==> src/rtl/loop_seq_pkg.sv <==
// Shared types and constants for the loop step sequencer.
// Optional abort input is enabled with LOOP_SEQ_ABORT_EN.
package loop_seq_pkg;

    localparam int IDX_W_DEFAULT = 4;

    typedef enum logic [1:0] {
        IDLE,
        RUN,
        DONE
    } loop_state_t;

endpackage

==> src/rtl/loop_if.sv <==
// Report bus carrying the live loop index and the end-of-loop pulse.
// Ctrl drives it; downstream consumers attach through Report.
interface loop_if #(
    parameter int IDX_W = loop_seq_pkg::IDX_W_DEFAULT
);

    logic [IDX_W-1:0] index;
    logic             done;

    modport Ctrl   (output index, output done);
    modport Report (input  index, input  done);

endinterface

==> src/rtl/loop_step_counter.sv <==
// Loadable, stallable loop index counter with its terminal compare.
// Load clears the index and latches the limit; advance steps the index by one.
module loop_step_counter #(
    parameter int IDX_W = loop_seq_pkg::IDX_W_DEFAULT
) (
    input  logic             clk,
    input  logic             rst,
    input  logic             load,
    input  logic [IDX_W-1:0] load_limit,
    input  logic             advance,
    output logic [IDX_W-1:0] index,
    output logic             is_last
);

    logic [IDX_W-1:0] limit_q;

    // The caller never advances past the terminal index, so the counter cannot wrap.
    always_ff @(posedge clk or posedge rst) begin
        if (rst) begin
            index   <= '0;
            limit_q <= '0;
        end else if (load) begin
            index   <= '0;
            limit_q <= load_limit;
        end else if (advance) begin
            index <= index + IDX_W'(1);
        end
    end

    assign is_last = (index == (limit_q - IDX_W'(1)));

endmodule

==> src/rtl/loop_step_sequencer.sv <==
// Loop step sequencer: IDLE/RUN/DONE control around a stallable index counter.
// Define LOOP_SEQ_ABORT_EN to add the abort input.
module loop_step_sequencer
    import loop_seq_pkg::*;
#(
    parameter int IDX_W = IDX_W_DEFAULT
) (
    input  logic             clk,
    input  logic             rst,
    input  logic             start_valid,
    output logic             start_ready,
    input  logic [IDX_W-1:0] limit,
    input  logic             stall,
`ifdef LOOP_SEQ_ABORT_EN
    input  logic             abort,
`endif
    output logic [IDX_W-1:0] index,
    output logic             index_valid,
    output logic             index_last,
    output logic             done,
    output logic             for_completed,
    output logic             busy,
    loop_if.Ctrl             report
);

    loop_state_t state;
    logic        accept;
    logic        advance;
    logic        cnt_last;
    logic        abort_req;
    logic        aborted;

`ifdef LOOP_SEQ_ABORT_EN
    assign abort_req = abort;
`else
    assign abort_req = 1'b0;
`endif

    assign start_ready = (state == IDLE);
    assign accept      = start_valid && start_ready;
    assign advance     = (state == RUN) && !stall && !cnt_last && !abort_req;
    assign index_last  = index_valid && cnt_last;

    loop_step_counter #(
        .IDX_W(IDX_W)
    ) u_counter (
        .clk       (clk),
        .rst       (rst),
        .load      (accept),
        .load_limit(limit),
        .advance   (advance),
        .index     (index),
        .is_last   (cnt_last)
    );

    // A stalled final index keeps the FSM in RUN; an aborted loop still pulses done
    // but leaves for_completed clear.
    always_ff @(posedge clk or posedge rst) begin
        if (rst) begin
            state         <= IDLE;
            index_valid   <= 1'b0;
            done          <= 1'b0;
            for_completed <= 1'b0;
            busy          <= 1'b0;
            aborted       <= 1'b0;
        end else begin
            case (state)
                IDLE: begin
                    done <= 1'b0;
                    if (start_valid) begin
                        for_completed <= 1'b0;
                        aborted       <= 1'b0;
                        busy          <= 1'b1;
                        if (limit != '0) begin
                            state       <= RUN;
                            index_valid <= 1'b1;
                        end else begin
                            state <= DONE;
                            done  <= 1'b1;
                        end
                    end
                end
                RUN: begin
                    if (abort_req || (cnt_last && !stall)) begin
                        state       <= DONE;
                        index_valid <= 1'b0;
                        done        <= 1'b1;
                        aborted     <= abort_req;
                    end
                end
                DONE: begin
                    state         <= IDLE;
                    done          <= 1'b0;
                    busy          <= 1'b0;
                    for_completed <= !aborted;
                end
                default: begin
                    state       <= IDLE;
                    index_valid <= 1'b0;
                    done        <= 1'b0;
                    busy        <= 1'b0;
                end
            endcase
        end
    end

    assign report.index = index;
    assign report.done  = done;

endmodule

==> src/flat_wrapper.sv <==
// flat-port wrapper written by rule: the top's interface ports become plain ports
module loop_step_sequencer_flat import loop_seq_pkg::*;
#(
    parameter int IDX_W = IDX_W_DEFAULT
)
  (clk, rst, start_valid, start_ready, limit, stall, index, index_valid, index_last, done, for_completed, busy, report_index, report_done);
  loop_if #(.IDX_W(IDX_W)) report_i ();
  input  logic clk;
  input  logic rst;
  input  logic start_valid;
  output logic start_ready;
  input  logic [IDX_W-1:0] limit;
  input  logic stall;
  output logic [IDX_W-1:0] index;
  output logic index_valid;
  output logic index_last;
  output logic done;
  output logic for_completed;
  output logic busy;
  output wire logic [$bits(report_i.index)-1:0] report_index;
  output wire logic [$bits(report_i.done)-1:0] report_done;
  assign report_index = report_i.index;
  assign report_done = report_i.done;
  loop_step_sequencer #(.IDX_W(IDX_W)) u_core (.clk(clk), .rst(rst), .start_valid(start_valid), .start_ready(start_ready), .limit(limit), .stall(stall), .index(index), .index_valid(index_valid), .index_last(index_last), .done(done), .for_completed(for_completed), .busy(busy), .report(report_i));
endmodule
==> config.mk <==
export PLATFORM = asap7
export DESIGN_NAME = loop_step_sequencer_flat
export DESIGN_NICKNAME = d
export VERILOG_FILES = /design/src/rtl/loop_seq_pkg.sv /design/src/rtl/loop_if.sv /design/src/rtl/loop_step_counter.sv /design/src/rtl/loop_step_sequencer.sv /design/src/flat_wrapper.sv
export SDC_FILE = /design/constraint.sdc
export NUM_CORES = 1
export LEC_CHECK = 0
export ABC_CLOCK_PERIOD_IN_PS = 350
export BUFFER_PORTS_ARGS = -buffer_cell BUFx2_ASAP7_75t_R
export CORE_MARGIN = 2.5
export CORE_UTILIZATION = 57
export CORNER = BC
export CTS_CLUSTER_SIZE = 8
export DETAILED_ROUTE_END_ITERATION = 16
export PLACE_DENSITY = 0.89
export SYNTH_ARGS = -nofsm -noshare
export SYNTH_HDL_FRONTEND = slang
export SYNTH_SLANG_ARGS = --single-unit
==> constraint.sdc <==
# times in ps, capacitances in fF
create_clock -name clk -period 350 [get_ports clk]
set_clock_uncertainty 15 [all_clocks]
set_input_delay 17.5 -clock clk [delete_from_list [all_inputs] [get_ports clk]]
set_output_delay 17.5 -clock clk [all_outputs]
set_load 0.5 [all_outputs]
==> flow_metrics.tcl, run 1 <==
set metrics [dict create \
    outcome "finished clean" \
    viasPerCell 5.51 \
    hold_violations 0 \
    maxSlewViolCount 0 \
    totalNegativeSetupSlack_ps 0 \
    post-cts-setup-buffers 0 \
    leakagePower_nw 8.02 \
    drc_errors 0 \
    final_cell_count_no_fill 162 \
    antenna_cells 0 \
    final_layout_size_suffix_gt1_share_pct 43.1 \
    switching_share_pct 38.0 \
    rows 16 \
    clk_pin_slew_ps 18 \
    yosys_warnings 1 \
    relSlewSlack_pct 73.5 \
    pwr-share-comb_pct 52.6 \
    ys_ff_latch 14 \
    synthToLayoutAreaGrowth_pct 29.7 \
    ir_drop_mv 7.50 \
    synth_area_leaders "DFFASRHQNx1, NAND2x1, OA21x2" \
    initial_core_util_pct 62.4 \
    die_h_um 9.69 \
    synth_area_um2 12.5 \
    hp-start "start_valid" \
    multiInputGateArea_um2 6.02 \
    min_to "u_core.for_completed" \
    avgSynthCellArea_um2 0.144 \
    cp.required_ps 318 \
    gr-total-overflow 0 \
    post_cts_resized 0 \
    synth-seq-area-share_pct 42.4 \
    ios 23 \
    wl_um 249 \
    timing.hold.ws_ps 4.55 \
    dp_hpwl_um 208 \
    grt.total_usage_pct 3.36 \
    rrSetupSlack_ps 146 \
    p_seq_share_pct 35.1 \
    detail-route-antenna-nets 0 \
    critPathMaxStageDelay_ps 56 \
    timing.fmax_mhz 4300 \
    fillers 93 \
    cts_tree "done" \
    critPathKind "flip-flop to output port" \
    yosysTopAreaCell "DFFASRHQNx1" \
    hold_class "input pin to flip-flop" \
    cts_buffer_depth 2 \
    p_int_w 0.000220 \
    vias 892 \
    firstDrtPassIters 3 \
    finalCriticalPeriod_ps 233 \
    hold_depth 4 \
    dp.cells 147 \
    r2r-end "u_core.u_counter.index[2]" \
    arrival_ps 200 \
    power_switching_w 0.000135 \
    rsz0062_at_grt "false" \
    yosysTopAreaCellShare_pct 42.4 \
    worst_pin_slew_ps 84.6 \
    synth_cell_types 27 \
    cap_violations 0 \
    post-route-period-util_pct 66.5 \
    clockRootBuffer "BUFx2" \
    numPortBuffers 22 \
    final-setup-viol-count 0 \
    core_region_area_um2 20.1 \
    pwr-share-clk_pct 12.3 \
    worstSetupEndpointType "output port" \
    p_per_area_nw_per_um2 21800 \
    cts_buffers 3 \
    cp_slowest_cell "DFFASRHQNx1" \
    drt_iter0_drc 2 \
    seqCellArea_um2 5.31 \
    gp_congestion 0.475 \
    clkLatencyLatePin_ps 31 \
    grt_max_degree 15 \
    rr_worst_depth 5 \
    grt_pass1_vias 789 \
    cts_max_level 1 \
    worst-path-max-fanout 4 \
    synthCells 87 \
    wl_per_cell_um 1.54 \
    path_cells "XOR2x2 -> OR3x1 -> AOI211x1 -> AND2x2 -> BUFx2" \
    r2r-start "u_core.state[0]" \
    cts.sinks 14 \
    die_x_um 9.69 \
    die_area_um2 93.8 \
    grt_pass1_wl_um 393 \
    cp-start-kind "flip-flop" \
    final_nets 139 \
]
## Yosys cell counts
cell type / count
AO32x1: 2
OA31x2: 1
AO211x2: 1
AND3x4: 1
AND4x1: 1
OR3x1: 2
AND3x2: 1
AO21x1: 5
AOI211x1: 2
XNOR2x2: 2
OR4x1: 1
TIEHIx1: 1
NOR3x1: 1
XNOR2x1: 3
OA21x2: 6
NAND3x1: 1
DFFASRHQNx1: 14
BUFx2: 6
NAND2x1: 7
AOI21x1: 1
BUFx6f: 1
XOR2x2: 1
AND2x2: 6
AND3x1: 3
OAI22x1: 1
INVx1: 13
NOR2x1: 3
## routing by layer
layer | global-route usage, % | part of all wire, % | routed length (µm) | up-vias
M2 | 6.94 | 33 | 83 | 471
M7 | 0 | 0 | 0 | -
M1 | - | - | - | 348
M4 | 2.18 | 14 | 35 | 16
M3 | 6.02 | 45 | 112 | 57
M6 | 0 | 0 | 0 | 0
M5 | 1.39 | 6.4 | 16 | 0
## cell families after synthesis
group,synth area share (%)
simple gates,21.3
buf+inv,9.20
compound gates,18.7
xor+xnor,8.03
other cells,0.349
flops,42.4
## power by group through the flow
stage | registers, W | logic, W | clock network, W
global placement | 0.000125 | 0.000184 | 0
CTS | 0.000125 | 0.000189 | 0.0000440
floorplan | 0.000114 | 0.000167 | 0
finish | 0.000124 | 0.000186 | 0.0000434
global route | 0.000127 | 0.000195 | 0.0000460
detailed placement | 0.000126 | 0.000185 | 0
## registers in the layout (all words and copies together), names as in the netlist
name / cells
u_core.state: 2
u_core.u_counter.limit_q: 4
u_core.u_counter.index: 4
u_core.for_completed: 1
u_core.busy: 1
u_core.index_valid: 1
u_core.done: 1
## worst max path at each step
stage | start | to | slack, ps | depth (start not counted)
CTS | u_core.u_counter.limit_q[1] | index_last | 117 | 5
floorplan | u_core.state[0] | u_core.u_counter.index[2] | 160 | 5
global placement | u_core.u_counter.limit_q[0] | u_core.u_counter.index[2] | 150 | 5
finish | u_core.u_counter.limit_q[1] | index_last | 117 | 5
detailed placement | u_core.u_counter.limit_q[0] | u_core.u_counter.index[2] | 149 | 5
global route | u_core.u_counter.limit_q[1] | index_last | 112 | 5
## stage by stage
step	setup slack [ps]	total power, W	util [%]	area, µm²
global route	112	0.000368	81.0	16.2
CTS	117	0.000357	81.0	16.2
detailed placement	149	0.000312	75.0	15.0
finish	117	0.000354	81.0	16.2
global placement	150	0.000309	75.0	15.0
floorplan	160	0.000282	-	13.1
## critical path: cells and delay by family, from the launching register on
kind | cells | cell delay (ps)
flip-flops | 1 | 56
AND/OR/NAND/NOR | 2 | 40
XOR/XNOR | 1 | 34
AO/OA/AOI/OAI | 1 | 25
buffers and inverters | 1 | 13
## cell type report
class / count / share of cell area [%]
multi-input combinational: 52 / 37.1
sequential: 14 / 32.7
clock buffer: 4 / 2.42
timing repair buffer: 33 / 14.8
tap: 32 / 5.75
tie: 14 / 3.77
inverter: 13 / 3.50
## repair_timing
item,CTS,global route
hold buffers,11,0
endpoints found under the hold margin,20,0
endpoints found under the setup margin,0,0
## layout by cell type (no fill, tap or decap), drive strengths merged, types with 2 or more instances in the layout
master | netlist | final
AND2 | 6 | 6
NAND2 | 7 | 7
TIEHI | 1 | 14
BUF | 7 | 37
AND3 | 5 | 5
AO32 | 2 | 2
OR3 | 2 | 2
INV | 13 | 13
OA21 | 6 | 6
NOR2 | 3 | 3
AO21 | 5 | 5
XNOR2 | 5 | 5
AOI211 | 2 | 2
DFFASRHQN | 14 | 14
(Power assumes the default switching activity.)
==> run 2, diff against run 1 <==
--- a/config.mk
+++ b/config.mk
@@ -5,14 +5,16 @@
 export SDC_FILE = /design/constraint.sdc
 export NUM_CORES = 1
 export LEC_CHECK = 0
-export ABC_CLOCK_PERIOD_IN_PS = 350
+export ABC_AREA = 1
+export ABC_CLOCK_PERIOD_IN_PS = 210
 export BUFFER_PORTS_ARGS = -buffer_cell BUFx2_ASAP7_75t_R
+export CORE_ASPECT_RATIO = 0.7
 export CORE_MARGIN = 2.5
-export CORE_UTILIZATION = 57
+export CORE_UTILIZATION = 49
 export CORNER = BC
 export CTS_CLUSTER_SIZE = 8
 export DETAILED_ROUTE_END_ITERATION = 16
-export PLACE_DENSITY = 0.89
+export PLACE_DENSITY = 0.81
 export SYNTH_ARGS = -nofsm -noshare
 export SYNTH_HDL_FRONTEND = slang
 export SYNTH_SLANG_ARGS = --single-unit
==> constraint.sdc (replaced) <==
# times in ps, capacitances in fF
create_clock -name clk -period 210 [get_ports clk]
set_clock_uncertainty 15 [all_clocks]
set_input_delay 10.5 -clock clk [delete_from_list [all_inputs] [get_ports clk]]
set_output_delay 10.5 -clock clk [all_outputs]
set_load 0.5 [all_outputs]
==> flow_metrics.tcl, run 2 <==
set metrics [dict create \
    outcome "finished clean" \
    yosys_warnings 1 \
    core_region_area_um2 25.6 \
    grtUsagem2_pct 6.54 \
    synth_area_um2 14.0 \
    wl_per_cell_um 1.56 \
    numPortBuffers 22 \
    dp_hpwl_um 230 \
    ys_ff_latch 14 \
    synth_cell_types 25 \
    detail-route-antenna-nets 0 \
    avgSynthCellArea_um2 0.135 \
    worst-path-max-fanout 7 \
    synth_area_leaders "DFFASRHQNx1, NOR2x1, NAND2x1" \
    hold_violations 0 \
    fin_ws_ps 0.489 \
    rsz0062_at_grt "true" \
    async_flop_share_pct 100 \
    yosys-top-cells-count "DFFASRHQNx1, INVx1, NOR2x1" \
    cts_buffer_depth 2 \
    wl_um 291 \
    cp.depth 10 \
    r2r-end "u_core.index_valid" \
    rows 15 \
    clockRootBuffer "BUFx2" \
    place_area_um2 17.2 \
    clkLatencyLatePin_ps 31 \
    maxSlewViolCount 0 \
    antenna_cells 0 \
    die_x_um 11.4 \
    finalCriticalPeriod_ps 210 \
    worstSetupEndpointType "flip-flop" \
    firstDrtPassIters 2 \
    rr_worst_depth 10 \
    r2r-start "u_core.u_counter.limit_q[1]" \
    timing.fmax_mhz 4770 \
    post-route-period-util_pct 99.8 \
    die_h_um 9.48 \
    clk_pin_slew_ps 18 \
    grt.m3_usage_pct 7.60 \
    cp-endpoint "u_core.index_valid" \
    synth-seq-area-share_pct 37.8 \
    worst_pin_slew_ps 92.0 \
    cts_max_level 1 \
    timing.hold.ws_ps 0.719 \
    cap_violations 0 \
    seqCellArea_um2 5.31 \
    critical_path_buf_inv_count 2 \
    grt-busiest-layer "M3" \
    gr-total-overflow 0 \
    grt_pass1_vias 1010 \
    yosysTopAreaCell "DFFASRHQNx1" \
    synthToLayoutAreaGrowth_pct 32.6 \
    gp_congestion 0.502 \
    cp_top_family "simple AND/OR/NAND/NOR gates" \
    yosysTopAreaCellShare_pct 37.8 \
    relSlewSlack_pct 71.2 \
    ir_drop_mv 7.23 \
    cts_tree "done" \
    path_cells "BUFx6f -> XOR2x1 -> NAND2x1 -> NAND2x1 -> NAND2x1 -> OAI21x1 -> BUFx3 -> NAND3x1 -> OAI21x1 -> NAND2x1" \
    synthCells 104 \
    fillers 134 \
    cpMostUsedCell "NAND2x1" \
    hold_class "input pin to flip-flop" \
    critPathLaunch "u_core.u_counter.limit_q[1]" \
    ys.flop_type "DFFASRHQNx1" \
    die_area_um2 108 \
    cp-start-kind "flip-flop" \
    top_regs "u_core.u_counter.index x4, u_core.u_counter.limit_q x4, u_core.state x2" \
    yosysMostFrequentCell "DFFASRHQNx1" \
    cts.sinks 14 \
    mostFrequentLayoutCell "BUFx2" \
    cts_buffers 3 \
    fin_area_um2 18.6 \
    use_m4_pct 2.17 \
    final-setup-viol-count 0 \
    cp.required_ps 213 \
    drc_errors 0 \
    critPathMaxStageDelay_ps 44 \
    ios 23 \
    totalNegativeSetupSlack_ps 0 \
    grt_pass1_wl_um 484 \
    arrival_ps 213 \
    multiInputGateArea_um2 7.20 \
    grt.total_usage_pct 3.57 \
    p_per_area_nw_per_um2 43900 \
    grt_max_degree 15 \
    final_layout_size_suffix_gt1_share_pct 45.9 \
    layout_common_cells "BUFx2, DFFASRHQNx1, TIEHIx1, INVx1, NOR2x1" \
    viasPerCell 5.43 \
    dp_slack_ps -0.498 \
    leakagePower_nw 9.84 \
    initial_core_util_pct 54.8 \
    cp_slowest_cell "DFFASRHQNx1" \
    drt_iter0_drc 2 \
    final_nets 167 \
    rrSetupSlack_ps 0.5 \
    vias 1016 \
    critPathKind "flip-flop to flip-flop" \
]
-- run 2: changes by cell type after synthesis, moves of 3 or more --
cell     delta
NOR2x1      +8
NOR2x2      +5
OA21x2      -5
AO21x2      +4
AO21x1      +3
AOI21x1     +3
NAND2x1     +3
OAI21x1     +3
XNOR2x1     -3
-- run 2: cell families (layout without fill, tap and decap cells) --
logic type / after synthesis / after routing / synth area share [%]
compound gates: 20 / 20 / 14.4
xor+xnor: 4 / 4 / 4.78
buf+inv: 24 / 64 / 11.2
flops: 14 / 14 / 37.8
other cells: 1 / 14 / 0.312
simple gates: 41 / 41 / 31.4
-- run 2: how the worst min path moves through the flow --
stage | start | end | slack (ps) | cells after the start
floorplan | limit[2] | u_core.u_counter.limit_q[2] | -2 | 1
global placement | limit[0] | u_core.u_counter.limit_q[0] | 12 | 2
detailed placement | limit[0] | u_core.u_counter.limit_q[0] | 12 | 2
CTS | limit[0] | u_core.u_counter.limit_q[0] | 0.3 | 4
global route | limit[0] | u_core.u_counter.limit_q[0] | 1 | 4
finish | limit[0] | u_core.u_counter.limit_q[0] | 0.7 | 4
-- run 2: final cells by class --
cell class / count / share of cell area [%]
multi-input combinational: 65 / 38.7
sequential: 14 / 28.5
timing repair buffer: 46 / 19.8
tap: 30 / 4.70
inverter: 15 / 3.76
tie: 14 / 3.29
clock buffer: 3 / 1.18
-- run 2: stage by stage --
stage               std cells  util [%]  power, W
floorplan                 117         -  0.000639
global route              187      72.7  0.000849
finish                    187      72.7  0.000816
detailed placement        170      67.4  0.000755
global placement          170      67.4  0.000746
CTS                       186      72.0  0.000810
-- run 2: worst min-delay path, cell delays in order --
cell	delay, ps
BUFx2	11
BUFx2	13
BUFx2	12
AO21x1	14
-- run 2: where the power goes --
part / internal [W] / total [W] / switching [W]
logic: 0.000280 / 0.000561 / 0.000281
clock network: 0.0000194 / 0.0000508 / 0.0000314
registers: 0.000168 / 0.000205 / 0.0000366
total: 0.000468 / 0.000816 / 0.000349
-- run 2: what timing repair did --
action | 4_1_cts | 5_1_grt
hold buffers | 13 | 0
endpoints found under the setup margin | 4 | 7
hold endpoints to repair | 24 | 0
setup buffers | 1 | 1
gates resized for setup | 0 | 1
pin swaps | 3 | 4
-- run 2: metal layers --
layer / wire (µm) / share of wire [%]
M2: 98 / 34
M3: 153 / 53
M4: 24 / 8.2
M5: 13 / 4.5
M6: 0 / 0
M7: 0 / 0
==> run 3, diff against run 2 <==
--- a/config.mk
+++ b/config.mk
@@ -5,16 +5,15 @@
 export SDC_FILE = /design/constraint.sdc
 export NUM_CORES = 1
 export LEC_CHECK = 0
-export ABC_AREA = 1
 export ABC_CLOCK_PERIOD_IN_PS = 210
 export BUFFER_PORTS_ARGS = -buffer_cell BUFx2_ASAP7_75t_R
 export CORE_ASPECT_RATIO = 0.7
 export CORE_MARGIN = 2.5
-export CORE_UTILIZATION = 49
+export CORE_UTILIZATION = 48
 export CORNER = BC
 export CTS_CLUSTER_SIZE = 8
 export DETAILED_ROUTE_END_ITERATION = 16
-export PLACE_DENSITY = 0.81
+export PLACE_DENSITY = 0.8
 export SYNTH_ARGS = -nofsm -noshare
 export SYNTH_HDL_FRONTEND = slang
 export SYNTH_SLANG_ARGS = --single-unit
==> flow_metrics.tcl, run 3 (synthesis results as in run 1) <==
set metrics [dict create \
    vias 934 \
    fillers 120 \
    totalNegativeSetupSlack_ps 0 \
    die_h_um 9.27 \
    hold_class "input pin to flip-flop" \
    cts_buffer_depth 2 \
    timing.fmax_mhz 4800 \
    arrival_ps 183 \
    cts_max_level 1 \
    worst_pin_slew_ps 85.7 \
    r2r-start "u_core.u_counter.limit_q[1]" \
    wl_per_cell_um 1.56 \
    rsz0062_at_grt "true" \
    dp_slack_ps 14.4 \
    cp.required_ps 185 \
    ir_drop_mv 6.49 \
    ios 23 \
    cp-endpoint "index_last" \
    core_region_area_um2 24.5 \
    leakagePower_nw 8.84 \
    rrSetupSlack_ps 4 \
    detail-route-antenna-nets 0 \
    gr-total-overflow 0 \
    finalCriticalPeriod_ps 208 \
    rr_worst_depth 7 \
    p_per_area_nw_per_um2 36100 \
    numPortBuffers 22 \
    layout_common_cells "BUFx2, DFFASRHQNx1, TIEHIx1, INVx1, BUFx3" \
    worstSetupEndpointType "output port" \
    worst-path-max-fanout 4 \
    grt_pass1_vias 904 \
    post-route-period-util_pct 99.2 \
    clk_pin_slew_ps 18 \
    cts.sinks 14 \
    cap_violations 0 \
    antenna_cells 0 \
    cp-start-kind "flip-flop" \
    outcome "finished clean" \
    dp.cells 150 \
    grt.total_usage_pct 3.44 \
    cts_buffers 3 \
    seqCellArea_um2 5.31 \
    initial_core_util_pct 51.1 \
    final_nets 151 \
    hold_violations 0 \
    clkLatencyLatePin_ps 31 \
    final_cell_count_no_fill 171 \
    final-setup-viol-count 0 \
    gp_congestion 0.476 \
    top_regs "u_core.u_counter.index x4, u_core.u_counter.limit_q x4, u_core.state x2" \
    fin_ws_ps 1.58 \
    drt_iter0_drc 21 \
    firstDrtPassIters 2 \
    mostFrequentLayoutCell "BUFx2" \
    cts_tree "done" \
    grt_max_degree 15 \
    maxSlewViolCount 0 \
    r2r-end "u_core.u_counter.index[2]" \
    drc_errors 0 \
    dp_hpwl_um 218 \
    critPathLaunch "u_core.u_counter.limit_q[1]" \
    viasPerCell 5.46 \
    clockRootBuffer "BUFx2" \
    critPathKind "flip-flop to output port" \
    wl_um 266 \
    die_area_um2 103 \
    rows 15 \
    synthToLayoutAreaGrowth_pct 36.0 \
    die_x_um 11.1 \
    final_layout_size_suffix_gt1_share_pct 47.5 \
    relSlewSlack_pct 73.2 \
    grt_pass1_wl_um 446 \
    postLayoutCoreUtil_pct 69.5 \
    multiInputGateArea_um2 6.02 \
]
[run 3: what timing repair did]
action,in CTS,in global routing
pin swaps,2,5
hold endpoints to repair,24,0
hold buffers,14,0
setup buffers,3,1
endpoints found under the setup margin,1,1
gates resized for setup,0,1
[run 3: stage by stage]
step,instance area [µm²],hold WS [ps],power (W)
after floorplan,13.1,-3.01,0.000470
after global placement,15.4,10.6,0.000533
after detailed placement,15.4,11.1,0.000538
after CTS,16.9,1.45,0.000610
after global routing,17.0,1.71,0.000642
final,17.0,2.71,0.000615
[run 3: area by class of cell]
type,instances,area share (%)
multi-input cells,52,35.4
tie cells,14,3.60
flip-flops and latches,14,31.2
inverters,13,3.34
well taps,30,5.14
clock buffers,3,1.28
repair buffers,45,20.1
[run 3: worst min path at each step]
stage / startpoint / to / cells after the start
2_1_floorplan: limit[0] / u_core.u_counter.limit_q[0] / 2
3_5_place_dp: limit[0] / u_core.u_counter.limit_q[0] / 3
5_1_grt: limit[3] / u_core.u_counter.limit_q[3] / 4
6_report: limit[1] / u_core.u_counter.limit_q[1] / 4
3_3_place_gp: limit[0] / u_core.u_counter.limit_q[0] / 3
4_1_cts: limit[1] / u_core.u_counter.limit_q[1] / 4
[run 3: worst max-delay path: stages, from the launching register on]
cell and delay (ps):
DFFASRHQNx1 53, XOR2x2 33, OR3x1 16, AOI211x1 17, AND2x2 20, BUFx3 12
[run 3: report_power, final]
part | internal (W) | switching, W | total [W]
Combinational | 0.000206 | 0.000170 | 0.000376
Clock | 0.0000194 | 0.0000307 | 0.0000502
Sequential | 0.000156 | 0.0000330 | 0.000189
Total | 0.000382 | 0.000233 | 0.000615
[run 3: metal layers]
layer  global-route usage [%]  wire length (µm)
M2                       7.01                95
M3                       6.80               131
M4                       2.26                31
M5                      0.637                 8
M6                          0                 0
M7                          0                 0
